Note: the PDK is modified. The flow below ran on ASAP7 with modified .lib files, in which the cells' delays, pin capacitances and power were randomly rescaled. The results are therefore not those of the original ASAP7. The other PDK files (.lef, .gds, wire RC) are unchanged.

**config.mk**
```make
export PLATFORM = asap7
export DESIGN_NAME = reg_file
export DESIGN_NICKNAME = d
export VERILOG_FILES = /design/src/rtl/reg_file.sv
export SDC_FILE = /design/constraint.sdc
export NUM_CORES = 2
export LEC_CHECK = 0
export ABC_AREA = 1
export BUFFER_PORTS_ARGS = -buffer_cell BUFx2_ASAP7_75t_R
export CORE_ASPECT_RATIO = 2
export CORE_UTILIZATION = 50
export CORNER = WC
export DETAILED_ROUTE_END_ITERATION = 10
export PLACE_DENSITY_LB_ADDON = 0.05
export SYNTH_ARGS = -nofsm -noshare
export SYNTH_HDL_FRONTEND = slang
export SYNTH_SLANG_ARGS = --single-unit
export WC_NLDM_LIB_FILES = /design/modified/asap7sc7p5t_AO_RVT_SS_nldm_211120.lib /design/modified/asap7sc7p5t_INVBUF_RVT_SS_nldm_220122.lib /design/modified/asap7sc7p5t_OA_RVT_SS_nldm_211120.lib /design/modified/asap7sc7p5t_SIMPLE_RVT_SS_nldm_211120.lib /design/modified/asap7sc7p5t_SEQ_RVT_SS_nldm_220123.lib
```
**constraint.sdc**
```tcl
# times in ps, capacitances in fF
create_clock -name clk -period 520 [get_ports clk]
set_input_delay 52 -clock clk [delete_from_list [all_inputs] [get_ports clk]]
set_output_delay 52 -clock clk [all_outputs]
set_load 10 [all_outputs]
```
**src/rtl/reg_file.sv**
```systemverilog
// Architectural register file for the single-cycle MIPS datapath.
// Holds 2**ADDR_W registers with r0 hardwired to zero; two read ports, one write port, debug read, written-since-reset bitmap.
module reg_file #(
  parameter int WIDTH  = 32,
  parameter int ADDR_W = 5,
  parameter int CNT_W  = 16
) (
  input  logic              clk,
  input  logic              rst_n,
  input  logic [ADDR_W-1:0] rd_addr_a,
  input  logic [ADDR_W-1:0] rd_addr_b,
  output logic [WIDTH-1:0]  rd_data_a,
  output logic [WIDTH-1:0]  rd_data_b,
  input  logic              wr_en,
  input  logic [ADDR_W-1:0] wr_addr,
  input  logic [WIDTH-1:0]  wr_data,
  input  logic [ADDR_W-1:0] dbg_addr,
  output logic [WIDTH-1:0]  dbg_data,
  output logic              uninit_a,
  output logic              uninit_b,
  output logic [CNT_W-1:0]  wr_count
);

  localparam int NREG = 2 ** ADDR_W;

  logic [WIDTH-1:0] mem [1:NREG-1];
  logic [NREG-1:1]  valid;
  logic             wr_commit;

  assign wr_commit = wr_en && (wr_addr != '0);

  // Storage starts at index 1, so address 0 never reaches a flop and always reads as zero.
  function automatic logic [WIDTH-1:0] read_reg(input logic [ADDR_W-1:0] a);
    read_reg = '0;
    for (int i = 1; i < NREG; i++) begin
      if (a == i[ADDR_W-1:0]) read_reg = mem[i];
    end
  endfunction

  function automatic logic is_uninit(input logic [ADDR_W-1:0] a);
    is_uninit = 1'b0;
    for (int i = 1; i < NREG; i++) begin
      if (a == i[ADDR_W-1:0]) is_uninit = ~valid[i];
    end
  endfunction

  always_ff @(posedge clk or negedge rst_n) begin
    if (!rst_n) begin
      for (int i = 1; i < NREG; i++) mem[i] <= '0;
      valid    <= '0;
      wr_count <= '0;
    end else if (wr_commit) begin
      for (int i = 1; i < NREG; i++) begin
        if (wr_addr == i[ADDR_W-1:0]) begin
          mem[i]   <= wr_data;
          valid[i] <= 1'b1;
        end
      end
      if (wr_count != {CNT_W{1'b1}})
        wr_count <= wr_count + {{(CNT_W-1){1'b0}}, 1'b1};
    end
  end

  // Reads see only committed storage: a bypass here would loop through the ALU.
  always_comb begin
    rd_data_a = read_reg(rd_addr_a);
    rd_data_b = read_reg(rd_addr_b);
    dbg_data  = read_reg(dbg_addr);
    uninit_a  = is_uninit(rd_addr_a);
    uninit_b  = is_uninit(rd_addr_b);
  end

endmodule

```
**asap7_excerpts/config.mk**
```make
# From asap7/config.mk (excerpt)
# The design's config.mk overrides what is set with ?=.
export DONT_USE_CELLS          = *x1p*_ASAP7* *xp*_ASAP7*
export DONT_USE_CELLS          += SDF* ICG*
export IO_PLACER_H             ?= M4
export IO_PLACER_V             ?= M5
export MIN_ROUTING_LAYER       ?= M2
export MIN_CLK_ROUTING_LAYER   ?= M4
export MAX_ROUTING_LAYER       ?= M7
```
**asap7_excerpts/tech.lef**
```lef
# From asap7/lef/asap7_tech_1x_201209.lef (excerpt)
LAYER M2
  TYPE ROUTING ;
  DIRECTION HORIZONTAL ;
  WIDTH 0.018 ;
  PITCH 0.045 0.036 ;
END M2
LAYER M3
  TYPE ROUTING ;
  DIRECTION VERTICAL ;
  PITCH 0.036 ;
  WIDTH 0.018 ;
END M3
LAYER M4
  TYPE ROUTING ;
  DIRECTION HORIZONTAL ;
  PITCH 0.048 ;
  WIDTH 0.024 ;
END M4
LAYER M5
  TYPE ROUTING ;
  DIRECTION VERTICAL ;
  PITCH 0.048 ;
  WIDTH 0.024 ;
END M5
LAYER M6
  TYPE ROUTING ;
  DIRECTION HORIZONTAL ;
  PITCH 0.064 ;
  WIDTH 0.032 ;
END M6
LAYER M7
  TYPE ROUTING ;
  DIRECTION VERTICAL ;
  PITCH 0.064 ;
  WIDTH 0.032 ;
  TYPE ROUTING ;
  DIRECTION VERTICAL ;
END M7
# From asap7/lef/asap7sc7p5t_28_R_1x_220121a.lef (excerpt)
SITE asap7sc7p5t
  CLASS CORE ;
  SIZE 0.054 BY 0.270 ;
END asap7sc7p5t
```
**asap7_excerpts/setRC.tcl**
```tcl
# From asap7/setRC.tcl (excerpt)
# kohm/um and fF/um, for estimates until the routed wires are extracted.
set_layer_rc -layer M2 -resistance 4.62311E-02 -capacitance 1.84542E-01
set_layer_rc -layer M3 -resistance 3.63251E-02 -capacitance 1.53955E-01
set_layer_rc -layer M4 -resistance 2.03083E-02 -capacitance 1.89434E-01
set_layer_rc -layer M5 -resistance 1.93005E-02 -capacitance 1.71593E-01
set_layer_rc -layer M6 -resistance 1.18619E-02 -capacitance 1.76146E-01
set_layer_rc -layer M7 -resistance 1.25311E-02 -capacitance 1.47030E-01
set_wire_rc -signal -resistance 3.23151E-02 -capacitance 1.73323E-01
set_wire_rc -clock -resistance 5.13971E-02 -capacitance 1.44549E-01
```
**asap7_excerpts/modified/cells.lib**
```liberty
/* modified .lib: these are not the original PDK's values */
/* An excerpt, not the whole library; the values are the modified ones that the flow read. It holds,
   for a selection of cell families, the type with the most total area after synthesis. It also
   covers part of the worst setup path after synthesis. Some of that path's arcs have their delay
   table, with only the index points near the path's slews and loads. Where several tables fit an
   arc's edges, the slowest sets its delay; tables that set no delay on this path are left out.
   Further tables are examples, with their first few index points only. All files have the units and
   conditions of the first. Everything else is left out. */
/* /design/modified/asap7sc7p5t_AO_RVT_SS_nldm_211120.lib (modified) */
library (asap7sc7p5t_AO_RVT_SS_nldm_211120) {
  delay_model : table_lookup;
  capacitive_load_unit (1,ff);
  leakage_power_unit : "1pW";
  time_unit : "1ps";
  voltage_unit : "1V";
  nom_voltage : 0.63;
  lu_table_template (delay_template_7x7_x1) {
    variable_1 : input_net_transition;
    variable_2 : total_output_net_capacitance;
  }
  cell (AO21x2_ASAP7_75t_R) {
    area : 0.10206;
    pin (Y) {
      direction : output;
      function : "(A1 * A2) + (B)";
      timing () {
        related_pin : "A1";
        timing_sense : positive_unate;
        timing_type : combinational;
        cell_rise (delay_template_7x7_x1) {
          index_1 ("20, 40");
          index_2 ("2.88, 5.76, 11.52");
          values ( \
            "29.9235, 37.6813, 52.2338", \
            "33.6498, 41.3972, 55.9668" \
          );
        }
      }
    }
    pin (A1) {
      direction : input;
      capacitance : 0.453159;
    }
    pin (A2) {
      direction : input;
      capacitance : 0.466124;
    }
    pin (B) {
      direction : input;
      capacitance : 0.466653;
    }
  }
  cell (AO31x2_ASAP7_75t_R) {
    area : 0.23328;
    leakage_power () {
      value : 2575.38;
    }
    pin (Y) {
      direction : output;
      function : "(A1 * A2 * A3) + (B)";
    }
    pin (A1) {
      direction : input;
      capacitance : 0.901868;
    }
    pin (A2) {
      direction : input;
      capacitance : 0.837946;
    }
    pin (A3) {
      direction : input;
      capacitance : 0.829736;
    }
    pin (B) {
      direction : input;
      capacitance : 0.756114;
    }
  }
}
/* /design/modified/asap7sc7p5t_INVBUF_RVT_SS_nldm_220122.lib (modified) */
library (asap7sc7p5t_INVBUF_RVT_SS_nldm_211120) {
  lu_table_template (delay_template_7x7_x1) {
    variable_1 : input_net_transition;
    variable_2 : total_output_net_capacitance;
  }
  cell (BUFx2_ASAP7_75t_R) {
    area : 0.0729;
    leakage_power () {
      value : 1546.44;
    }
    pin (Y) {
      direction : output;
      function : "A";
      timing () {
        related_pin : "A";
        timing_sense : positive_unate;
        timing_type : combinational;
        cell_rise (delay_template_7x7_x1) {
          index_1 ("5, 10, 20");
          index_2 ("1.44, 2.88, 5.76");
          values ( \
            "30.2648, 36.834, 48.8131", \
            "32.6172, 39.2157, 51.0716", \
            "37.0723, 43.6113, 55.6015" \
          );
        }
      }
    }
    pin (A) {
      direction : input;
      capacitance : 0.602735;
    }
  }
  cell (INVx1_ASAP7_75t_R) {
    area : 0.04374;
    leakage_power () {
      value : 495.011;
    }
    pin (Y) {
      direction : output;
      function : "!A";
    }
    pin (A) {
      direction : input;
      capacitance : 0.509314;
    }
  }
  cell (INVx2_ASAP7_75t_R) {
    area : 0.05832;
    pin (Y) {
      direction : output;
      function : "!A";
      timing () {
        related_pin : "A";
        timing_sense : negative_unate;
        timing_type : combinational;
        cell_fall (delay_template_7x7_x1) {
          index_1 ("20, 40");
          index_2 ("1.44, 2.88");
          values ( \
            "15.2028, 20.1551", \
            "20.5048, 27.3991" \
          );
        }
      }
    }
    pin (A) {
      direction : input;
      capacitance : 0.976237;
    }
  }
}
/* /design/modified/asap7sc7p5t_OA_RVT_SS_nldm_211120.lib (modified) */
library (asap7sc7p5t_OA_RVT_SS_nldm_211120) {
  lu_table_template (delay_template_7x7_x1) {
    variable_1 : input_net_transition;
    variable_2 : total_output_net_capacitance;
  }
  cell (OA21x2_ASAP7_75t_R) {
    area : 0.10206;
    leakage_power () {
      value : 1946.63;
    }
    pin (Y) {
      direction : output;
      function : "(A1 * B) + (A2 * B)";
      timing () {
        related_pin : "A1";
        timing_sense : positive_unate;
        timing_type : combinational;
        cell_rise (delay_template_7x7_x1) {
          index_1 ("5, 10, 20");
          index_2 ("1.44, 2.88");
          values ( \
            "30.1973, 35.9995", \
            "31.7284, 37.5386", \
            "35.1807, 40.9632" \
          );
        }
      }
    }
    pin (A1) {
      direction : input;
      capacitance : 0.518135;
    }
    pin (A2) {
      direction : input;
      capacitance : 0.548353;
    }
    pin (B) {
      direction : input;
      capacitance : 0.536924;
    }
  }
}
/* /design/modified/asap7sc7p5t_SIMPLE_RVT_SS_nldm_211120.lib (modified) */
library (asap7sc7p5t_SIMPLE_RVT_SS_nldm_211120) {
  lu_table_template (delay_template_7x7_x1) {
    variable_1 : input_net_transition;
    variable_2 : total_output_net_capacitance;
  }
  power_lut_template (power_template_7x7_x1) {
    variable_1 : input_transition_time;
    variable_2 : total_output_net_capacitance;
  }
  cell (AND2x2_ASAP7_75t_R) {
    area : 0.08748;
    leakage_power () {
      value : 1309.91;
    }
    pin (Y) {
      direction : output;
      function : "(A * B)";
      timing () {
        related_pin : "B";
        timing_sense : positive_unate;
        timing_type : combinational;
        cell_fall (delay_template_7x7_x1) {
          index_1 ("10, 20, 40");
          index_2 ("1.44, 2.88, 5.76");
          values ( \
            "40.0774, 46.3327, 56.9196", \
            "44.8324, 51.0845, 61.6956", \
            "54.41, 60.5476, 71.0384" \
          );
        }
      }
    }
    pin (A) {
      direction : input;
      capacitance : 0.528045;
    }
    pin (B) {
      direction : input;
      capacitance : 0.578658;
    }
  }
  cell (NAND2x1_ASAP7_75t_R) {
    area : 0.08748;
    leakage_power () {
      value : 622.139;
    }
    pin (Y) {
      direction : output;
      function : "(!A) + (!B)";
      timing () {
        related_pin : "A";
        timing_sense : negative_unate;
        timing_type : combinational;
        cell_rise (delay_template_7x7_x1) {
          index_1 ("5, 10");
          index_2 ("0.72, 1.44, 2.88");
          values ( \
            "14.7943, 19.4853, 28.6698", \
            "16.4193, 21.1507, 30.3732" \
          );
        }
      }
      internal_power () {
        related_pin : "B";
        rise_power (power_template_7x7_x1) {
          index_1 ("5, 10, 20");
          index_2 ("0.72, 1.44, 2.88");
          values ( \
            "0.10219, 0.105387, 0.107712", \
            "0.0979935, 0.101996, 0.104768", \
            "0.0947344, 0.0968933, 0.100934" \
          );
        }
      }
    }
    pin (A) {
      direction : input;
      capacitance : 1.07288;
    }
    pin (B) {
      direction : input;
      capacitance : 1.07236;
    }
  }
  cell (NOR2x1_ASAP7_75t_R) {
    area : 0.08748;
    leakage_power () {
      value : 1474.26;
    }
    pin (Y) {
      direction : output;
      function : "(!A * !B)";
      timing () {
        related_pin : "B";
        timing_sense : negative_unate;
        timing_type : combinational;
        cell_rise (delay_template_7x7_x1) {
          index_1 ("20, 40, 80");
          index_2 ("0.72, 1.44");
          values ( \
            "13.0459, 16.7852", \
            "16.1896, 21.2209", \
            "20.0789, 26.6962" \
          );
        }
      }
      internal_power () {
        related_pin : "B";
        rise_power (power_template_7x7_x1) {
          index_1 ("5, 10, 20");
          index_2 ("0.72, 1.44, 2.88");
          values ( \
            "0.193388, 0.196203, 0.197748", \
            "0.188203, 0.191579, 0.194403", \
            "0.18402, 0.186767, 0.190983" \
          );
        }
      }
    }
    pin (A) {
      direction : input;
      capacitance : 0.949607;
    }
    pin (B) {
      direction : input;
      capacitance : 0.965211;
    }
  }
  cell (OR3x1_ASAP7_75t_R) {
    area : 0.08748;
    leakage_power () {
      value : 1081.57;
    }
    pin (Y) {
      direction : output;
      function : "(A) + (B) + (C)";
      timing () {
        related_pin : "A";
        timing_sense : positive_unate;
        timing_type : combinational;
        cell_rise (delay_template_7x7_x1) {
          index_1 ("5, 10");
          index_2 ("0.72, 1.44");
          values ( \
            "28.2987, 35.4677", \
            "30.8641, 38.0684" \
          );
        }
      }
    }
    pin (A) {
      direction : input;
      capacitance : 0.466802;
    }
    pin (B) {
      direction : input;
      capacitance : 0.434268;
    }
    pin (C) {
      direction : input;
      capacitance : 0.43471;
    }
  }
  cell (TIEHIx1_ASAP7_75t_R) {
    area : 0.04374;
    leakage_power () {
      value : 0.857675;
    }
    pin (H) {
      direction : output;
      function : "1";
    }
  }
  cell (XOR2x2_ASAP7_75t_R) {
    area : 0.16038;
    leakage_power () {
      value : 3916.92;
    }
    pin (Y) {
      direction : output;
      function : "(A * !B) + (!A * B)";
      timing () {
        related_pin : "A";
        timing_sense : negative_unate;
        timing_type : combinational;
        when : "B";
        cell_rise (delay_template_7x7_x1) {
          index_1 ("20, 40");
          index_2 ("1.44, 2.88");
          values ( \
            "70.3663, 78.3986", \
            "78.5902, 86.6124" \
          );
        }
      }
    }
    pin (A) {
      direction : input;
      capacitance : 0.813365;
    }
    pin (B) {
      direction : input;
      capacitance : 0.86511;
    }
  }
}
/* /design/modified/asap7sc7p5t_SEQ_RVT_SS_nldm_220123.lib (modified) */
library (asap7sc7p5t_SEQ_RVT_SS_nldm_220123) {
  lu_table_template (delay_template_7x7) {
    variable_1 : input_net_transition;
    variable_2 : total_output_net_capacitance;
  }
  power_lut_template (passive_power_template_7x1) {
    variable_1 : input_transition_time;
  }
  cell (DFFASRHQNx1_ASAP7_75t_R) {
    area : 0.37908;
    leakage_power () {
      value : 2562.81;
    }
    pin (QN) {
      direction : output;
      function : "IQN";
      timing () {
        related_pin : "CLK";
        timing_sense : non_unate;
        timing_type : rising_edge;
        cell_fall (delay_template_7x7) {
          index_1 ("5, 10");
          index_2 ("0.72, 1.44, 2.88");
          values ( \
            "75.5246, 84.3165, 97.6604", \
            "77.2468, 86.0585, 99.405" \
          );
        }
      }
    }
    pin (CLK) {
      direction : input;
      capacitance : 0.407943;
      internal_power () {
        when : "(!D * !RESETN * !SETN * !QN)";
        rise_power (passive_power_template_7x1) {
          index_1 ("5, 10");
          values ( \
            "0.214391, 0.212803" \
          );
        }
      }
    }
    pin (D) {
      direction : input;
      capacitance : 0.496142;
    }
    pin (RESETN) {
      direction : input;
      capacitance : 0.661783;
    }
    pin (SETN) {
      direction : input;
      capacitance : 0.964825;
    }
    ff (IQN,IQNN) {
      clear : "!SETN";
      clocked_on : "CLK";
      next_state : "!D";
      preset : "!RESETN";
    }
  }
}
```
The following results are with the modified .lib, not the original.
### Cells and area after synthesis, for the excerpt's cell types

Instances and area
* DFFASRHQNx1: count 1039, area 393.864 sq um
* NOR2x1: count 1649, area 144.255 sq um
* NAND2x1: count 1262, area 110.400 sq um
* OA21x2: count 714, area 72.871 sq um
* AO31x2: count 287, area 66.951 sq um
* BUFx2: count 618, area 45.052 sq um
* INVx1: count 815, area 35.648 sq um
* AND2x2: count 85, area 7.436 sq um
* OR3x1: count 34, area 2.974 sq um
* INVx2: count 18, area 1.050 sq um
* XOR2x2: count 6, area 0.962 sq um
* AO21x2: count 1, area 0.102 sq um
* TIEHIx1: count 1, area 0.044 sq um
* other types (26): count 2289, area 282.721 sq um
* total: count 8818, area 1164.330 sq um

### Cell delays on the worst setup path before layout

No wires, ideal clock.

* path kind: register to register
* launch clock arrival: 0.0 ps

Arc by arc
* DFFASRHQNx1: arc CLK->QN, transitions rise->fall, input transition 0.0 ps, fanout 1, load 0.51 fF, arc delay 71.2 ps, arrival at the output 71.2 ps
* INVx1: arc A->Y, transitions fall->rise, input transition 30.2 ps, fanout 4, load 11.93 fF, arc delay 109.2 ps, arrival at the output 180.4 ps
* AND3x2: arc B->Y, transitions rise->rise, input transition 206.5 ps, fanout 2, load 1.72 fF, arc delay 104.9 ps, arrival at the output 285.3 ps
* AND3x1: arc A->Y, transitions rise->rise, input transition 39.5 ps, fanout 1, load 0.98 fF, arc delay 58.8 ps, arrival at the output 344.0 ps
* INVx2: arc A->Y, transitions rise->fall, input transition 37.1 ps, fanout 2, load 2.79 fF, arc delay 25.9 ps, arrival at the output 370.0 ps
* NOR2x1: arc B->Y, transitions fall->rise, input transition 26.9 ps, fanout 2, load 1.30 fF, arc delay 17.5 ps, arrival at the output 387.5 ps
* AND3x1: arc A->Y, transitions rise->rise, input transition 23.4 ps, fanout 1, load 0.45 fF, arc delay 46.8 ps, arrival at the output 434.3 ps
* AO21x2: arc A1->Y, transitions rise->rise, input transition 29.3 ps, fanout 3, load 4.61 fF, arc delay 36.3 ps, arrival at the output 470.6 ps
* INVx4: arc A->Y, transitions rise->fall, input transition 31.1 ps, fanout 6, load 5.55 fF, arc delay 23.9 ps, arrival at the output 494.5 ps
* AND2x2: arc B->Y, transitions fall->fall, input transition 25.1 ps, fanout 3, load 2.22 fF, arc delay 50.7 ps, arrival at the output 545.1 ps
* XOR2x2: arc A->Y, transitions fall->rise, input transition 25.6 ps, fanout 1, load 0.50 fF, arc delay 67.4 ps, arrival at the output 612.5 ps

* arrival time: 612.5 ps
* required time: 484.8 ps
* setup slack: -127.8 ps

The following results are with the modified .lib, not the original.
==> impl_results.rst <==
.. list-table::
   :header-rows: 1

   * - Metric
     - Value
   * - Max-capacitance violation count
     - 0
   * - Antenna-violating nets left
     - 0
   * - Setup TNS Final
     - -21309 ps
   * - Post-synthesis sequential area ratio
     - 33.8%
   * - Area fraction in compound gates after synthesis
     - 24.6%
   * - Slowest cell on crit path
     - OR3x1_ASAP7_75t_R
   * - Setup slack of the critical path after layout
     - -220 ps
   * - Number of global-route vias before repair
     - 74000
   * - CP required
     - 468 ps
   * - DP Worst Slack
     - -271 ps
   * - Area inside the core boundary
     - 0.00232 mm^2
   * - First-pass GRT wire length
     - 44.7 mm
   * - Part of the cycle the worst path needs
     - 142%
   * - Combinational family with the most area after synthesis
     - simple AND/OR/NAND/NOR gates
   * - Post-synthesis adder-cell area fraction
     - 0%
   * - Clk network pwr share
     - 24.8%
   * - Hold/Removal Path Class
     - in -> reg
   * - Number of core rows
     - 252
   * - #FFs+latches synth
     - 1039
   * - Worst r2r dst
     - wr_count[11]$_DFFE_PN0P_
   * - Total DRC errors in the routed layout
     - 0
   * - Routability congestion estimate
     - 0.608
   * - Post-synthesis instance area
     - 0.00116 mm^2
   * - Worst Tran Pin Value
     - 265 ps
   * - Count of clock tree sinks
     - 1039
   * - Family with the most delay on the worst path
     - simple AND/OR/NAND/NOR gates
   * - Overall routing resource usage
     - 14.1%
   * - Fin nets
     - 10200
   * - Die Outline Area
     - 0.00254 mm^2
   * - Count of cells along the worst register-to-register path
     - 13
   * - # IOs
     - 169
   * - Worst Setup Path Type
     - in -> out
   * - Number of failing setup endpoints in the final timing report
     - 114
   * - Number of levels the H-tree was split into
     - 2
   * - Power density normalized to cell area
     - 4230 mW/mm^2
   * - Fraction of registers with async set/reset
     - 100%
   * - Mean number of vias per cell
     - 7.70
   * - Number of cells on the worst hold path
     - 4
   * - CP bufs+invs
     - 4
   * - Largest vdd supply drop
     - 0.00295 V
   * - Relative contribution of sequential cells to total power
     - 41.6%
   * - Critical-path cell list
     - BUFx2, BUFx2, OR3x1, BUFx6f, NOR2x1, NOR3x1, AOI21x1, NOR3x1, NAND3x1, NOR3x1, NAND3x1, NOR3x1, AO31x2, NAND2x2, BUFx6f
   * - Filler Cell Count
     - 12500
   * - Detailed Route WL
     - 30.8 mm
   * - Cell taking the most area after synthesis
     - DFFASRHQNx1_ASAP7_75t_R
   * - Average wire per cell in the routed design
     - 2.85 um
   * - Clock slew at the register clock pins of the worst setup and hold paths
     - 37 ps
   * - Number of buffers added on ports
     - 168
   * - Initial Util
     - 50.2%
   * - Origin of the critical flop-to-flop path
     - wr_count[2]$_DFFE_PN0P_
   * - Violations in the final reports
     - setup timing
   * - Final core utilization
     - 56.9%
   * - Xor and xnor fraction of the mapped netlist area
     - 0.113%
   * - Tmin final
     - 740 ps
   * - Area of all sequential standard cells
     - 394 um^2
   * - Crit path arrival time
     - 688 ps
   * - RSZ-0062 raised after global routing
     - true
   * - Hpwl dp
     - 23.7 mm
   * - Overall overflow remaining after global route
     - 0
   * - CTS buffer count
     - 48
   * - Number of vias in the routed layout
     - 83000
   * - Total iterations of the first detailed-routing run
     - 5
   * - Fraction of the mapped netlist area in simple logic gates
     - 33.7%
   * - Worst Hold Margin
     - 27.8 ps
   * - Comb power frac
     - 33.5%
   * - Number of hold violations in the final report
     - 0
   * - Slowest stage delay, CP
     - 103 ps
   * - Most used cell along the critical path
     - NOR3x1_ASAP7_75t_R
   * - Register-to-register setup slack
     - -101 ps
   * - Worst rel slew slack
     - 17.2%
   * - Cell at the root of the clock tree
     - BUFx16f_ASAP7_75t_R
   * - Hold Crit Endpoint
     - mem[726]$_DFFE_PN0P_
   * - Leakage power
     - 13.2 uW
   * - Cells taking the most area after synthesis
     - DFFASRHQNx1_ASAP7_75t_R 34%, NOR2x1_ASAP7_75t_R 12%, NAND2x1_ASAP7_75t_R 9.5%
   * - Share of final-layout standard cells stronger than drive strength 1
     - 24.7%
   * - Total Power
     - 5580 uW
   * - Hold path startpoint
     - wr_data[22]
   * - Synth Flop Type
     - DFFASRHQNx1_ASAP7_75t_R
   * - Horiz. Die Dim
     - 36.1 um
   * - Pin count of the biggest net entering global routing
     - 94
   * - Switching power share of the total
     - 36.6%
   * - Highest attainable clock frequency
     - 1.35 GHz
   * - Startpoint type of the worst setup path
     - input pin
   * - Count of distinct cell types in the synthesized netlist
     - 39
   * - Pins over their slew limit
     - 0
   * - Cell-internal power
     - 3520 uW
   * - Clock insertion delay at the later pin of the skew report
     - 178 ps
   * - Area share of the largest cell type after synthesis
     - 33.8%
   * - Result of the run
     - finished, violations left
   * - CTS Buffer Depth
     - 3
   * - Vertical extent of the die
     - 70.2 um
   * - Area growth syn-to-layout
     - 13.2%
   * - Count of routing violations after the opening detailed-route iteration
     - 1577
   * - Endpoint class of the critical path
     - primary output
   * - Area of combinational cells with multiple inputs
     - 683 um^2
   * - Post-synthesis average cell area
     - 0.132 um^2
   * - Diode insertion count for antenna repair
     - 0
   * - Clock tree from TritonCTS
     - done
   * - Net Switching
     - 2040 uW
   * - Post-synthesis instance total
     - 8818
   * - Count of synthesis-stage warnings from yosys
     - 1
   * - Highest fanout seen on the critical path
     - 22
   * - Clock skew
     - 10.7 ps
-- timing repair --
action,CTS,global route
setup endpoints to repair,118,114
cloned,9,9
setup buffers,24,21
pin swaps,78,26
hold buffers,107,0
endpoints found under the hold margin,601,0
resized for setup,524,56
-- synth_stat cells, types with 17 or more instances --
cell / number
NOR2x1_ASAP7_75t_R: 1649
NAND2x2_ASAP7_75t_R: 100
OA21x2_ASAP7_75t_R: 714
BUFx3_ASAP7_75t_R: 44
AO31x2_ASAP7_75t_R: 287
OA211x2_ASAP7_75t_R: 46
AND4x1_ASAP7_75t_R: 50
BUFx2_ASAP7_75t_R: 618
OR3x1_ASAP7_75t_R: 34
BUFx4f_ASAP7_75t_R: 17
DFFASRHQNx1_ASAP7_75t_R: 1039
AOI22x1_ASAP7_75t_R: 268
INVx1_ASAP7_75t_R: 815
AND3x1_ASAP7_75t_R: 17
AO21x1_ASAP7_75t_R: 752
NAND2x1_ASAP7_75t_R: 1262
NAND3x1_ASAP7_75t_R: 200
AND2x2_ASAP7_75t_R: 85
NOR3x1_ASAP7_75t_R: 437
AOI21x1_ASAP7_75t_R: 297
INVx2_ASAP7_75t_R: 18
-- worst max-delay path by stage --
stage	from	to	slack, ps	cells past startpoint
floorplan	wr_count[2]$_DFFE_PN0P_	wr_count[11]$_DFFE_PN0P_	-118	13
global placement	rd_addr_a[2]	uninit_a	-274	22
detailed placement	rd_addr_a[2]	uninit_a	-271	22
CTS	mem[991]$_DFFE_PN0P_	dbg_data[31]	-235	16
global route	mem[991]$_DFFE_PN0P_	dbg_data[31]	-243	16
finish	rd_addr_b[4]	rd_data_b[2]	-220	15
-- cell usage in the layout, fill, tap and decap left out, types with 38 or more instances in the layout --
cell / instances
TIEHIx1_ASAP7_75t_R: 1039
NAND3x1_ASAP7_75t_R: 199
BUFx3_ASAP7_75t_R: 109
AO21x1_ASAP7_75t_R: 752
INVx2_ASAP7_75t_R: 205
NAND2x2_ASAP7_75t_R: 115
AOI22x1_ASAP7_75t_R: 268
AND2x2_ASAP7_75t_R: 78
BUFx2_ASAP7_75t_R: 383
NOR2x1_ASAP7_75t_R: 1636
AOI21x1_ASAP7_75t_R: 297
OA21x2_ASAP7_75t_R: 714
AND4x1_ASAP7_75t_R: 49
INVx1_ASAP7_75t_R: 623
DFFASRHQNx1_ASAP7_75t_R: 1039
BUFx10_ASAP7_75t_R: 39
BUFx5_ASAP7_75t_R: 38
BUFx24_ASAP7_75t_R: 74
OA211x2_ASAP7_75t_R: 46
AO31x2_ASAP7_75t_R: 287
NOR3x1_ASAP7_75t_R: 433
BUFx6f_ASAP7_75t_R: 276
NAND2x1_ASAP7_75t_R: 1247
-- power by group through the flow --
stage                     logic (uW)  registers [uW]  clock network [uW]
final                           1870            2320                1390
after global routing            1950            2340                1460
after CTS                       1850            2320                1410
after detailed placement        1770            2350                   0
after global placement          1750            2340                   0
after floorplan                 1490            2320                   0
-- worst register-to-register path, delay by kind of cell (launching register included) --
family / cells / stage delay (ps)
AND/OR/NAND/NOR: 9 / 323
flip-flops: 1 / 106
XOR/XNOR: 1 / 73
buffers and inverters: 2 / 47
AO/OA/AOI/OAI: 1 / 39
-- layout make-up --
type	instances	share of cell area, %
clock buffer	60	1.67
inverter	849	3.18
timing repair buffer	903	8.42
sequential	1039	29.9
tap	631	1.40
clock inverter	26	0.180
tie	1039	3.45
multi-input combinational	6243	51.8
-- state kept, by name (all words and copies together), names as in the netlist --
signal and cells:
mem 992, valid 31, wr_count 16
-- stage by stage --
step | cell area [um^2] | std cells
final | 1320 | 10800
after global routing | 1320 | 10800
after CTS | 1310 | 10800
after detailed placement | 1260 | 10500
after global placement | 1260 | 10500
after floorplan | 1220 | 9856
-- routing by layer --
metal / global-route usage, % / wire, um / vias to the layer above
M1: - / - / 30300
M2: 30.3 / 10600 / 48300
M3: 33.3 / 17100 / 3972
M4: 1.73 / 2060 / 436
M5: 2.33 / 889 / 11
M6: 0.0463 / 11 / 11
M7: 0.116 / 85 / -
-- cells by family (layout without fill, tap and decap cells) --
kind of cell	count (synthesis)	in the layout
AND/OR/NAND/NOR	3858	3858
AO/OA/AOI/OAI	2377	2377
flip-flops	1039	1039
buffers and inverters	1535	1838
XOR/XNOR	8	8
other	1	1039
Power figures use the tool's default switching activity.
